<file path="src/rtl/apb_slave_mem_if.sv">
// APB bus between the team's APB master and apb_slave_mem.
// The slverr signal exists only when APB_SLVERR_EN is defined.
interface apb_slave_mem_if #(
  parameter int ADDR_WIDTH = 32,
  parameter int DATA_WIDTH = 32
);
  logic                    sel;
  logic                    enable;
  logic                    write;
  logic [ADDR_WIDTH-1:0]   addr;
  logic [DATA_WIDTH-1:0]   wdata;
  logic [DATA_WIDTH/8-1:0] strobe;
  logic                    ready;
  logic [DATA_WIDTH-1:0]   rdata;
`ifdef APB_SLVERR_EN
  logic                    slverr;

  modport master (
    output sel, enable, write, addr, wdata, strobe,
    input  ready, rdata, slverr
  );
  modport slave (
    input  sel, enable, write, addr, wdata, strobe,
    output ready, rdata, slverr
  );
`else
  modport master (
    output sel, enable, write, addr, wdata, strobe,
    input  ready, rdata
  );
  modport slave (
    input  sel, enable, write, addr, wdata, strobe,
    output ready, rdata
  );
`endif
endinterface

</file>
<file path="src/rtl/apb_slave_mem.sv">
// APB completer backed by a word-addressed register memory with byte strobes and
// WAIT_CYCLES wait states. Optional out-of-range error output: APB_SLVERR_EN.
module apb_slave_mem #(
  parameter int ADDR_WIDTH  = 32,
  parameter int DATA_WIDTH  = 32,
  parameter int MEM_DEPTH   = 16,
  parameter int WAIT_CYCLES = 0
) (
  input  logic             clk,
  input  logic             rst_n,
  apb_slave_mem_if.slave   bus
);

  localparam int IDX_W   = $clog2(MEM_DEPTH);
  localparam int CNT_W   = 4;
  localparam int LANES   = DATA_WIDTH / 8;
  localparam logic [ADDR_WIDTH-1:0] DEPTH_A = ADDR_WIDTH'(MEM_DEPTH);
  localparam logic [CNT_W-1:0]      CNT_LOAD = CNT_W'(WAIT_CYCLES - 1);

  typedef enum logic [1:0] {
    IDLE = 2'd0,
    WAIT = 2'd1,
    RESP = 2'd2
  } state_t;

  state_t                  state_r;
  state_t                  state_nxt_s;
  logic [CNT_W-1:0]        cnt_r;
  logic [CNT_W-1:0]        cnt_nxt_s;
  logic [DATA_WIDTH-1:0]   mem_r [MEM_DEPTH];
  logic                    in_range_s;
  logic [IDX_W-1:0]        idx_s;
  logic                    commit_s;

  assign in_range_s = (bus.addr < DEPTH_A);
  assign idx_s      = bus.addr[IDX_W-1:0];

  // A write lands only at the end of a legal, in-range access phase.
  assign commit_s = (state_r == RESP) && bus.sel && bus.enable && bus.write && in_range_s;

  // State and wait-counter registers.
  always_ff @(posedge clk or negedge rst_n) begin
    if (!rst_n) begin
      state_r <= IDLE;
      cnt_r   <= {CNT_W{1'b0}};
    end else begin
      state_r <= state_nxt_s;
      cnt_r   <= cnt_nxt_s;
    end
  end

  // Next-state logic: setup phases are only honoured from IDLE.
  always_comb begin
    state_nxt_s = state_r;
    cnt_nxt_s   = cnt_r;
    case (state_r)
      IDLE: begin
        if (bus.sel && !bus.enable) begin
          if (WAIT_CYCLES == 0) begin
            state_nxt_s = RESP;
          end else begin
            cnt_nxt_s   = CNT_LOAD;
            state_nxt_s = WAIT;
          end
        end else begin
          state_nxt_s = IDLE;
        end
      end
      WAIT: begin
        if (!bus.sel) begin
          state_nxt_s = IDLE;
        end else if (cnt_r == {CNT_W{1'b0}}) begin
          state_nxt_s = RESP;
        end else begin
          cnt_nxt_s = cnt_r - {{(CNT_W-1){1'b0}}, 1'b1};
        end
      end
      RESP: begin
        state_nxt_s = IDLE;
      end
      default: begin
        state_nxt_s = IDLE;
        cnt_nxt_s   = {CNT_W{1'b0}};
      end
    endcase
  end

  // Memory array with per-byte-lane write enables.
  always_ff @(posedge clk or negedge rst_n) begin
    if (!rst_n) begin
      for (int w = 0; w < MEM_DEPTH; w++) begin
        mem_r[w] <= {DATA_WIDTH{1'b0}};
      end
    end else if (commit_s) begin
      for (int b = 0; b < LANES; b++) begin
        if (bus.strobe[b]) begin
          mem_r[idx_s][8*b +: 8] <= bus.wdata[8*b +: 8];
        end
      end
    end
  end

  // Response outputs decoded from the state; read data is zero outside a read RESP.
  always_comb begin
    bus.ready = 1'b0;
    bus.rdata = {DATA_WIDTH{1'b0}};
    if (state_r == RESP) begin
      bus.ready = 1'b1;
      if (!bus.write && in_range_s) begin
        bus.rdata = mem_r[idx_s];
      end else begin
        bus.rdata = {DATA_WIDTH{1'b0}};
      end
    end else begin
      bus.ready = 1'b0;
    end
  end

`ifdef APB_SLVERR_EN
  assign bus.slverr = (state_r == RESP) && !in_range_s;
`endif

endmodule

</file>
<file path="src/flat_wrapper.sv">
// flat-port wrapper written by rule: the top's interface ports become plain ports
module apb_slave_mem_flat 
#(
  parameter int ADDR_WIDTH  = 32,
  parameter int DATA_WIDTH  = 32,
  parameter int MEM_DEPTH   = 16,
  parameter int WAIT_CYCLES = 0
)
  (clk, rst_n, bus_sel, bus_enable, bus_write, bus_addr, bus_wdata, bus_strobe, bus_ready, bus_rdata);
  apb_slave_mem_if #(.ADDR_WIDTH(ADDR_WIDTH), .DATA_WIDTH(DATA_WIDTH)) bus_i ();
  input  logic clk;
  input  logic rst_n;
  input wire logic [$bits(bus_i.sel)-1:0] bus_sel;
  input wire logic [$bits(bus_i.enable)-1:0] bus_enable;
  input wire logic [$bits(bus_i.write)-1:0] bus_write;
  input wire logic [$bits(bus_i.addr)-1:0] bus_addr;
  input wire logic [$bits(bus_i.wdata)-1:0] bus_wdata;
  input wire logic [$bits(bus_i.strobe)-1:0] bus_strobe;
  output wire logic [$bits(bus_i.ready)-1:0] bus_ready;
  output wire logic [$bits(bus_i.rdata)-1:0] bus_rdata;
  assign bus_i.sel = bus_sel;
  assign bus_i.enable = bus_enable;
  assign bus_i.write = bus_write;
  assign bus_i.addr = bus_addr;
  assign bus_i.wdata = bus_wdata;
  assign bus_i.strobe = bus_strobe;
  assign bus_ready = bus_i.ready;
  assign bus_rdata = bus_i.rdata;
  apb_slave_mem #(.ADDR_WIDTH(ADDR_WIDTH), .DATA_WIDTH(DATA_WIDTH), .MEM_DEPTH(MEM_DEPTH), .WAIT_CYCLES(WAIT_CYCLES)) u_core (.clk(clk), .rst_n(rst_n), .bus(bus_i));
endmodule
</file>
<file path="config.mk">
export PLATFORM = ihp-sg13g2
export DESIGN_NAME = apb_slave_mem_flat
export DESIGN_NICKNAME = d
export VERILOG_FILES = /design/src/rtl/apb_slave_mem_if.sv /design/src/rtl/apb_slave_mem.sv /design/src/flat_wrapper.sv
export SDC_FILE = /design/constraint.sdc
export NUM_CORES = 1
export LEC_CHECK = 0
export BUFFER_PORTS_ARGS = -buffer_cell sg13g2_buf_2
export CORE_AREA = 18 18 240 354
export DETAILED_ROUTE_END_ITERATION = 6
export DIE_AREA = 0 0 258 372
export PLACE_DENSITY_LB_ADDON = 0.05
export SLEW_MARGIN = 25
export SYNTH_ARGS = -nofsm -noshare
export SYNTH_HDL_FRONTEND = slang
export SYNTH_SLANG_ARGS = --single-unit
</file>
<file path="constraint.sdc">
create_clock -name clk -period 1.9 [get_ports clk]
set_input_delay 0.38 -clock clk [delete_from_list [all_inputs] [get_ports clk]]
set_output_delay 0.38 -clock clk [all_outputs]
set_load 0.05 [all_outputs]
</file>
==> results_tabular.tex, run 1 <==
\begin{tabular}{lr}
\hline
Metric & Value \\
\hline
\multicolumn{2}{l}{\textbf{Status}} \\
Run status & complete, but fails checks \\
Violations in the final reports & fanout limit \\
\multicolumn{2}{l}{\textbf{Finish}} \\
Final layout net count & 2000 \\
Total area of multi-input combinational cells & 0.01654 mm2 \\
Post-route cell area & 0.05242 mm2 \\
Filler cells & 2808 \\
Register area & 0.02513 mm2 \\
Final std cells w/o fill & 1942 \\
Fraction of layout instances using a drive strength above 1 & 0.2353 \\
Inserted Diodes & 0 \\
Final standard cell utilization of the core & 0.7106 \\
Area Overhead vs Synth & 19.59\% \\
\multicolumn{2}{l}{\textbf{Pwr}} \\
Worst IR Drop VDD & 9151 uV \\
Leakage power & 1831 nW \\
Cell area power density & 504.5 mW/mm2 \\
\multicolumn{2}{l}{\textbf{Clocking}} \\
Number of CTS-inserted buffers & 82 \\
Clock Root Buffer & sg13g2\_buf\_16 \\
Clock net sink count & 513 \\
Clock H-tree levels & 4 \\
Longest Clk Path Bufs & 3 \\
Clock network latency to the later pin of the worst-skew pair & 0.32 ns \\
Clock input transition at the sequential cells of the worst setup and hold paths & 0.03 ns \\
Hold\_buf cts & 0 \\
CTS tree & built \\
\multicolumn{2}{l}{\textbf{Global route}} \\
Global-route wire length before repair & 123300 um \\
Vias in the first global route & 15993 \\
Initial antenna violation count & 0 \\
Total global-route track usage & 0.1114 \\
GR Overflow Total & 0 \\
Pin count of the biggest net entering global routing & 17 \\
\multicolumn{2}{l}{\textbf{Route}} \\
Router iterations before antenna repair & 5 \\
Post-detailed-route DRC marker count & 0 \\
Antenna-violating nets left & 0 \\
Routed len/inst & 42.24 um \\
Post-detailed-routing wire length & 82030 um \\
Drt initial violations & 650 \\
Vias after detailed routing & 14307 \\
Average via count per standard cell & 7.367 \\
\multicolumn{2}{l}{\textbf{STA}} \\
Achievable frequency & 534.0 MHz \\
Final-layout worst hold slack & 0.2139 ns \\
Part of the cycle the worst path needs & 0.9857 \\
Final critical-path setup slack & 0.02725 ns \\
\# setup viols final & 0 \\
Final Critical Period & 1.873 ns \\
Slew Limit Fails & 0 \\
Rel. slew slack & 0.8870 \\
Setup clock skew after layout & 0.007392 ns \\
Total count of hold-check failures in the final report & 0 \\
Number of max-fanout violations in the final report & 1 \\
Setup repair after global routing missed its margin & true \\
Tightest Pin Transition & 0.2834 ns \\
\multicolumn{2}{l}{\textbf{Critical path}} \\
Crit end category & output port \\
Type of the worst setup path & input port to output port \\
Required @ worst endpoint & 1.52 ns \\
Destination of the worst register-to-register timing path & u\_core.mem\_r[429] \\
CP max FO & 8 \\
Number of cell instances on the worst register-to-register path & 10 \\
Kind of start point of the critical path & input port \\
Register-to-register path setup slack & 0.25 ns \\
Critical register-to-register path startpoint & u\_core.state\_r[1] \\
Worst endpoint data arrival time & 1.49 ns \\
\multicolumn{2}{l}{\textbf{Logic synthesis}} \\
Number of nets produced by synthesis & 1647 \\
Most common flop cell mapped by yosys & sg13g2\_dfrbpq\_1 \\
Number of synthesized register bits & 513 \\
Share of the synthesized area in the top cell type & 0.5734 \\
Sequential element share of the synthesized area & 0.5734 \\
Gate count of the mapped netlist & 1574 \\
Post-synth cell types & 23 \\
Cell area after synthesis & 0.04383 mm2 \\
Post-synthesis average cell area & 27.85 um2 \\
Synth warnings & 1 \\
Top post-synthesis cells by area & sg13g2\_dfrbpq\_1 (57\%), sg13g2\_mux2\_1 (21\%), sg13g2\_mux4\_1 (11\%), sg13g2\_buf\_8 (2.0\%), sg13g2\_buf\_1 (1.7\%) \\
Post-synthesis cell type with the largest combined area & sg13g2\_dfrbpq\_1 \\
\multicolumn{2}{l}{\textbf{Floorplanning}} \\
Number of placement rows & 88 \\
Area of the die & 0.09598 mm2 \\
Tapcells inserted & 0 \\
Initial cell density of the core & 0.5942 \\
Y dimension of the die & 372 um \\
I/O pin count & 106 \\
Floorplan Core Area & 0.07377 mm2 \\
Chip width & 258 um \\
\multicolumn{2}{l}{\textbf{Hold path}} \\
Hold wc startpoint & bus\_enable \\
Sink of the worst hold path & u\_core.state\_r[1] \\
Instance count along the most critical hold path & 2 \\
Tightest Hold Check Type & input port to flip-flop \\
\multicolumn{2}{l}{\textbf{Placed design}} \\
Total instance count after detailed placement & 1840 \\
Sum of net half-perimeters after detailed placement & 59050 um \\
Count of input and output buffers & 105 \\
Post-detailed-placement cell area & 0.04730 mm2 \\
Placer congestion estimate & 0.4745 \\
Setup Slack @ Placement & -0.1905 ns \\
\multicolumn{2}{l}{\textbf{Flow run}} \\
Max\_cap viols & 0 \\
\hline
\end{tabular}
-- layer usage --
layer	vias to the layer above	track usage	routed length [um]
Metal4	0	0.001419	1190
Metal3	153	0.1798	36680
Metal1	7095	-	-
Metal5	-	0	0
Metal2	7059	0.2725	44150
-- synthesized netlist by cell type (9+ instances only) --
library cell	count
sg13g2_nand2_2	32
sg13g2_nand4_1	9
sg13g2_nand2_1	34
sg13g2_buf_8	38
sg13g2_mux4_1	128
sg13g2_mux2_1	512
sg13g2_buf_4	25
sg13g2_dfrbpq_1	513
sg13g2_a21oi_1	32
sg13g2_a22oi_1	64
sg13g2_buf_2	33
sg13g2_buf_1	102
-- report_power, final --
group          switching (W)  internal [W]
Sequential       0.000000516        0.0146
Clock                0.00341       0.00748
Combinational       0.000460      0.000470
Total                0.00387        0.0226
-- placed cells by master, fill, tap and decap left out, drive strengths merged --
| cell type | synthesis | final |
|---|---|---|
| a21oi | 32 | 32 |
| a22oi | 64 | 64 |
| and4 | 1 | 1 |
| buf | 198 | 565 |
| dfrbpq | 513 | 513 |
| inv | 8 | 9 |
| mux2 | 512 | 512 |
| mux4 | 128 | 128 |
| nand2 | 66 | 66 |
| nand3 | 2 | 2 |
| nand4 | 9 | 9 |
| nor2 | 16 | 16 |
| nor2b | 2 | 2 |
| nor3 | 15 | 15 |
| nor4 | 7 | 7 |
| or4 | 1 | 1 |
-- worst max-delay path, stage by stage --
cell,delay (ns)
sg13g2_buf_16,0.06
sg13g2_nor4_2,0.18
sg13g2_buf_8,0.12
sg13g2_nand2_2,0.08
sg13g2_or4_1,0.23
sg13g2_buf_8,0.13
sg13g2_buf_1,0.09
sg13g2_a21oi_2,0.11
sg13g2_buf_8,0.12
-- cell families (layout without fill, tap and decap cells) --
logic type,count (synthesis),in the layout,share of synthesized area
buffers and inverters,206,574,0.05344
multiplexers,640,640,0.3232
AND/OR/NAND/NOR,119,119,0.02753
flip-flops,513,513,0.5734
AO/OA/AOI/OAI,96,96,0.02246
-- metrics by stage --
step	setup TNS (ns)	total power, W
after floorplan	0	0.01522
after global placement	-1.762	0.01565
after detailed placement	-2.975	0.01566
after CTS	0	0.02645
after global routing	-0.8255	0.02691
final	0	0.02645
-- how the worst max path moves through the flow --
stage	to	from	slack [ns]
global placement	bus_rdata[21]	bus_addr[5]	-0.18
finish	bus_rdata[9]	bus_addr[30]	0.03
CTS	bus_rdata[21]	u_core.state_r[1]	0.001
detailed placement	bus_rdata[21]	bus_addr[5]	-0.19
floorplan	bus_rdata[10]	bus_addr[1]	0.05
global route	bus_rdata[28]	bus_addr[30]	-0.08
-- cell type report --
cell class,instances,share of cell area
clock buffer,98,0.08480
clock inverter,1,0.0001038
inverter,8,0.0008307
multi-input combinational,855,0.3156
sequential,513,0.4794
timing repair buffer,467,0.1193
-- state kept, by name, indices dropped and copies added (netlist names) --
name / cells
u_core.mem_r: 512
u_core.state_r: 1
-- timing repair --
item,in CTS,in global routing
pin swaps,3,3
setup endpoints to repair,32,32
setup buffers,2,1
gates cloned,0,0
gates resized for setup,46,44
Power figures use the tool's default switching activity.
==> run 2: changes to the inputs <==
CELL_PAD_IN_SITES_DETAIL_PLACEMENT = 0   (was default)
CELL_PAD_IN_SITES_GLOBAL_PLACEMENT = 2   (was default)
CORE_AREA = 18 18 269 397   (was 18 18 240 354)
DIE_AREA = 0 0 287 415   (was 0 0 258 372)
TNS_END_PERCENT = 1   (was default)
==> run 2 against run 1 <==
- the flow still finishes with violations (fanout limit)
- worst hold slack gained 0.024 ns
- design area down 0.57%
- clock power hardly changed
- global-route usage down 1.9 points
- die area grew 24%
- first-iteration DRC count is 13% lower
- combinational power is 1% higher
- count of clock-buffer cells in the layout unchanged
- maximum frequency about the same
- worst setup slack better by 0.00085 ns
- core utilization down 16 points
- critical endpoint is now bus_rdata[15]
- highest routed layer is now Metal5
==> results_tabular.tex, run 2 (synthesis gave the netlist of run 1 again) <==
\begin{tabular}{lr}
\hline
Metric & Value \\
\hline
\multicolumn{2}{l}{\textbf{STA}} \\
Number of max-fanout violations in the final report & 1 \\
Final Critical Period & 1.872 ns \\
Setup clock skew after layout & 0.01076 ns \\
Setup repair after global routing missed its margin & true \\
Total Negative Setup Slacks & 0 ns \\
Slew Limit Fails & 0 \\
Final-layout worst hold slack & 0.2382 ns \\
Rel. slew slack & 0.8387 \\
\# setup viols final & 0 \\
Total count of hold-check failures in the final report & 0 \\
Tightest Pin Transition & 0.4045 ns \\
Achievable frequency & 534.2 MHz \\
Part of the cycle the worst path needs & 0.9852 \\
\multicolumn{2}{l}{\textbf{Route}} \\
Router iterations before antenna repair & 5 \\
Metal4 Wirelength & 323 um \\
Post-route Metal2 wirelength & 45040 um \\
Routed len/inst & 43.60 um \\
Drt initial violations & 563 \\
Metal3 WL post-DR & 38820 um \\
Post-detailed-routing wire length & 84200 um \\
Vias after detailed routing & 13944 \\
Antenna-violating nets left & 0 \\
Post-detailed-route DRC marker count & 0 \\
Average via count per standard cell & 7.221 \\
\multicolumn{2}{l}{\textbf{Floorplanning}} \\
Initial cell density of the core & 0.4628 \\
Area of the die & 0.1191 mm2 \\
Floorplan Core Area & 0.09471 mm2 \\
Tapcells inserted & 0 \\
Y dimension of the die & 415 um \\
Chip width & 287 um \\
Number of placement rows & 100 \\
I/O pin count & 106 \\
\multicolumn{2}{l}{\textbf{Critical path}} \\
Number of cell instances on the worst register-to-register path & 8 \\
Worst endpoint data arrival time & 1.49 ns \\
Kind of start point of the critical path & input port \\
Launch point of the worst path & bus\_addr[5] \\
Type of the worst setup path & input port to output port \\
Destination of the worst register-to-register timing path & u\_core.mem\_r[391] \\
CP max FO & 8 \\
Critical register-to-register path startpoint & u\_core.state\_r[1] \\
Required @ worst endpoint & 1.52 ns \\
Register-to-register path setup slack & 0.48 ns \\
Crit end category & output port \\
\multicolumn{2}{l}{\textbf{Status}} \\
Violations in the final reports & fanout limit \\
Run status & complete, but fails checks \\
\multicolumn{2}{l}{\textbf{Pwr}} \\
Sequential Power Share & 0.552 \\
Sw Pwr & 0.003929 W \\
Comb power frac & 0.036 \\
Cell area power density & 508.7 mW/mm2 \\
Fraction of power consumed by the clock network & 0.413 \\
Worst IR Drop VDD & 8522 uV \\
Internal portion of total power & 0.02258 W \\
Leakage power & 3124 nW \\
Switching part of the total power & 0.1482 \\
\multicolumn{2}{l}{\textbf{Hold path}} \\
Sink of the worst hold path & u\_core.state\_r[1] \\
Tightest Hold Check Type & input port to flip-flop \\
Instance count along the most critical hold path & 2 \\
Hold wc startpoint & bus\_enable \\
\multicolumn{2}{l}{\textbf{Placed design}} \\
Post-detailed-placement cell area & 0.04690 mm2 \\
Count of input and output buffers & 105 \\
Placer congestion estimate & 0.4740 \\
Sum of net half-perimeters after detailed placement & 60970 um \\
\multicolumn{2}{l}{\textbf{Flow run}} \\
Max\_cap viols & 0 \\
\multicolumn{2}{l}{\textbf{Clocking}} \\
CTS tree & built \\
Clock network latency to the later pin of the worst-skew pair & 0.33 ns \\
Clock Root Buffer & sg13g2\_buf\_16 \\
Clock H-tree levels & 4 \\
Number of CTS-inserted buffers & 82 \\
Clock net sink count & 513 \\
Hold\_buf cts & 0 \\
Clock input transition at the sequential cells of the worst setup and hold paths & 0.03 ns \\
Longest Clk Path Bufs & 3 \\
\multicolumn{2}{l}{\textbf{Global route}} \\
Total global-route track usage & 0.09253 \\
GR Overflow Total & 0 \\
Pin count of the biggest net entering global routing & 17 \\
Global-route wire length before repair & 125600 um \\
Initial antenna violation count & 0 \\
Vias in the first global route & 15964 \\
\multicolumn{2}{l}{\textbf{Finish}} \\
Final layout net count & 1989 \\
Leading registers by flop count & u\_core.mem\_r (512), u\_core.state\_r (1) \\
Fraction of layout instances using a drive strength above 1 & 0.2382 \\
Post-route cell area & 0.05212 mm2 \\
Final standard cell utilization of the core & 0.5503 \\
Area Overhead vs Synth & 18.90\% \\
Inserted Diodes & 0 \\
Register containing the most flip-flops in the final layout & u\_core.mem\_r \\
Most used cells in the layout excluding fill and tap cells & sg13g2\_mux2\_1 (512), sg13g2\_dfrbpq\_1 (512), sg13g2\_buf\_1 (179) \\
Filler cells & 4594 \\
Max FFs per register & 512 \\
\hline
\end{tabular}
run 2: cell count changes in the layout (fill, tap and decap cells not counted), sizes merged:
| cell | delta |
|---|---|
| buf | -11 |
run 2: worst max path at each step:
stage	endpoint	slack, ns	cells past startpoint
floorplan	bus_rdata[13]	-0.01	6
CTS	bus_rdata[23]	-0.02	7
global placement	bus_rdata[23]	-0.24	8
global route	bus_rdata[23]	-0.07	8
finish	bus_rdata[15]	0.03	10
detailed placement	bus_rdata[23]	-0.19	8
run 2: area by class of cell:
class | count | area, um2 | share of cell area
Clock inverter | 1 | 5.443 | 0.0001044
Timing Repair Buffer | 456 | 5944 | 0.1140
Sequential cell | 513 | 25130 | 0.4822
Clock buffer | 98 | 4445 | 0.08529
Inverter | 8 | 43.55 | 0.0008355
Multi-Input combinational cell | 855 | 16550 | 0.3175
run 2: metal layers:
layer	part of all wire	up-vias	global-route usage
Metal1	-	7065	-
Metal2	0.53	6815	0.2221
Metal3	0.46	62	0.1536
Metal4	0.0038	2	0.0002135
Metal5	0.00014	-	0
run 2: power by group through the flow:
| stage | clock [W] | combinational [W] | sequential, W |
|---|---|---|---|
| final | 0.0109 | 0.000942 | 0.0146 |
| after global routing | 0.0114 | 0.00100 | 0.0146 |
| after floorplan | 0 | 0.000470 | 0.0148 |
| after detailed placement | 0 | 0.000940 | 0.0147 |
| after CTS | 0.0110 | 0.000945 | 0.0146 |
| after global placement | 0 | 0.000933 | 0.0147 |
run 2: worst max-delay path, stage by stage:
cell	delay (ns)
sg13g2_buf_2	0.06
sg13g2_nor4_2	0.13
sg13g2_buf_2	0.12
sg13g2_nand2_1	0.06
sg13g2_buf_4	0.09
sg13g2_or4_1	0.21
sg13g2_buf_8	0.12
sg13g2_buf_8	0.11
sg13g2_a21oi_2	0.09
sg13g2_buf_8	0.11
run 2: repair_timing:
action | in CTS | in global routing
setup endpoints to repair | 32 | 32
pin swaps | 5 | 5
resized for setup | 96 | 7
setup buffers | 3 | 2
run 2: through the flow:
step,instances,total power (W),setup WS [ns]
floorplan,1574,0.01522,-0.01342
global placement,1825,0.01568,-0.2419
detailed placement,1827,0.01568,-0.1908
CTS,1929,0.02659,-0.01837
global route,1931,0.02705,-0.07334
finish,1931,0.02651,0.02810
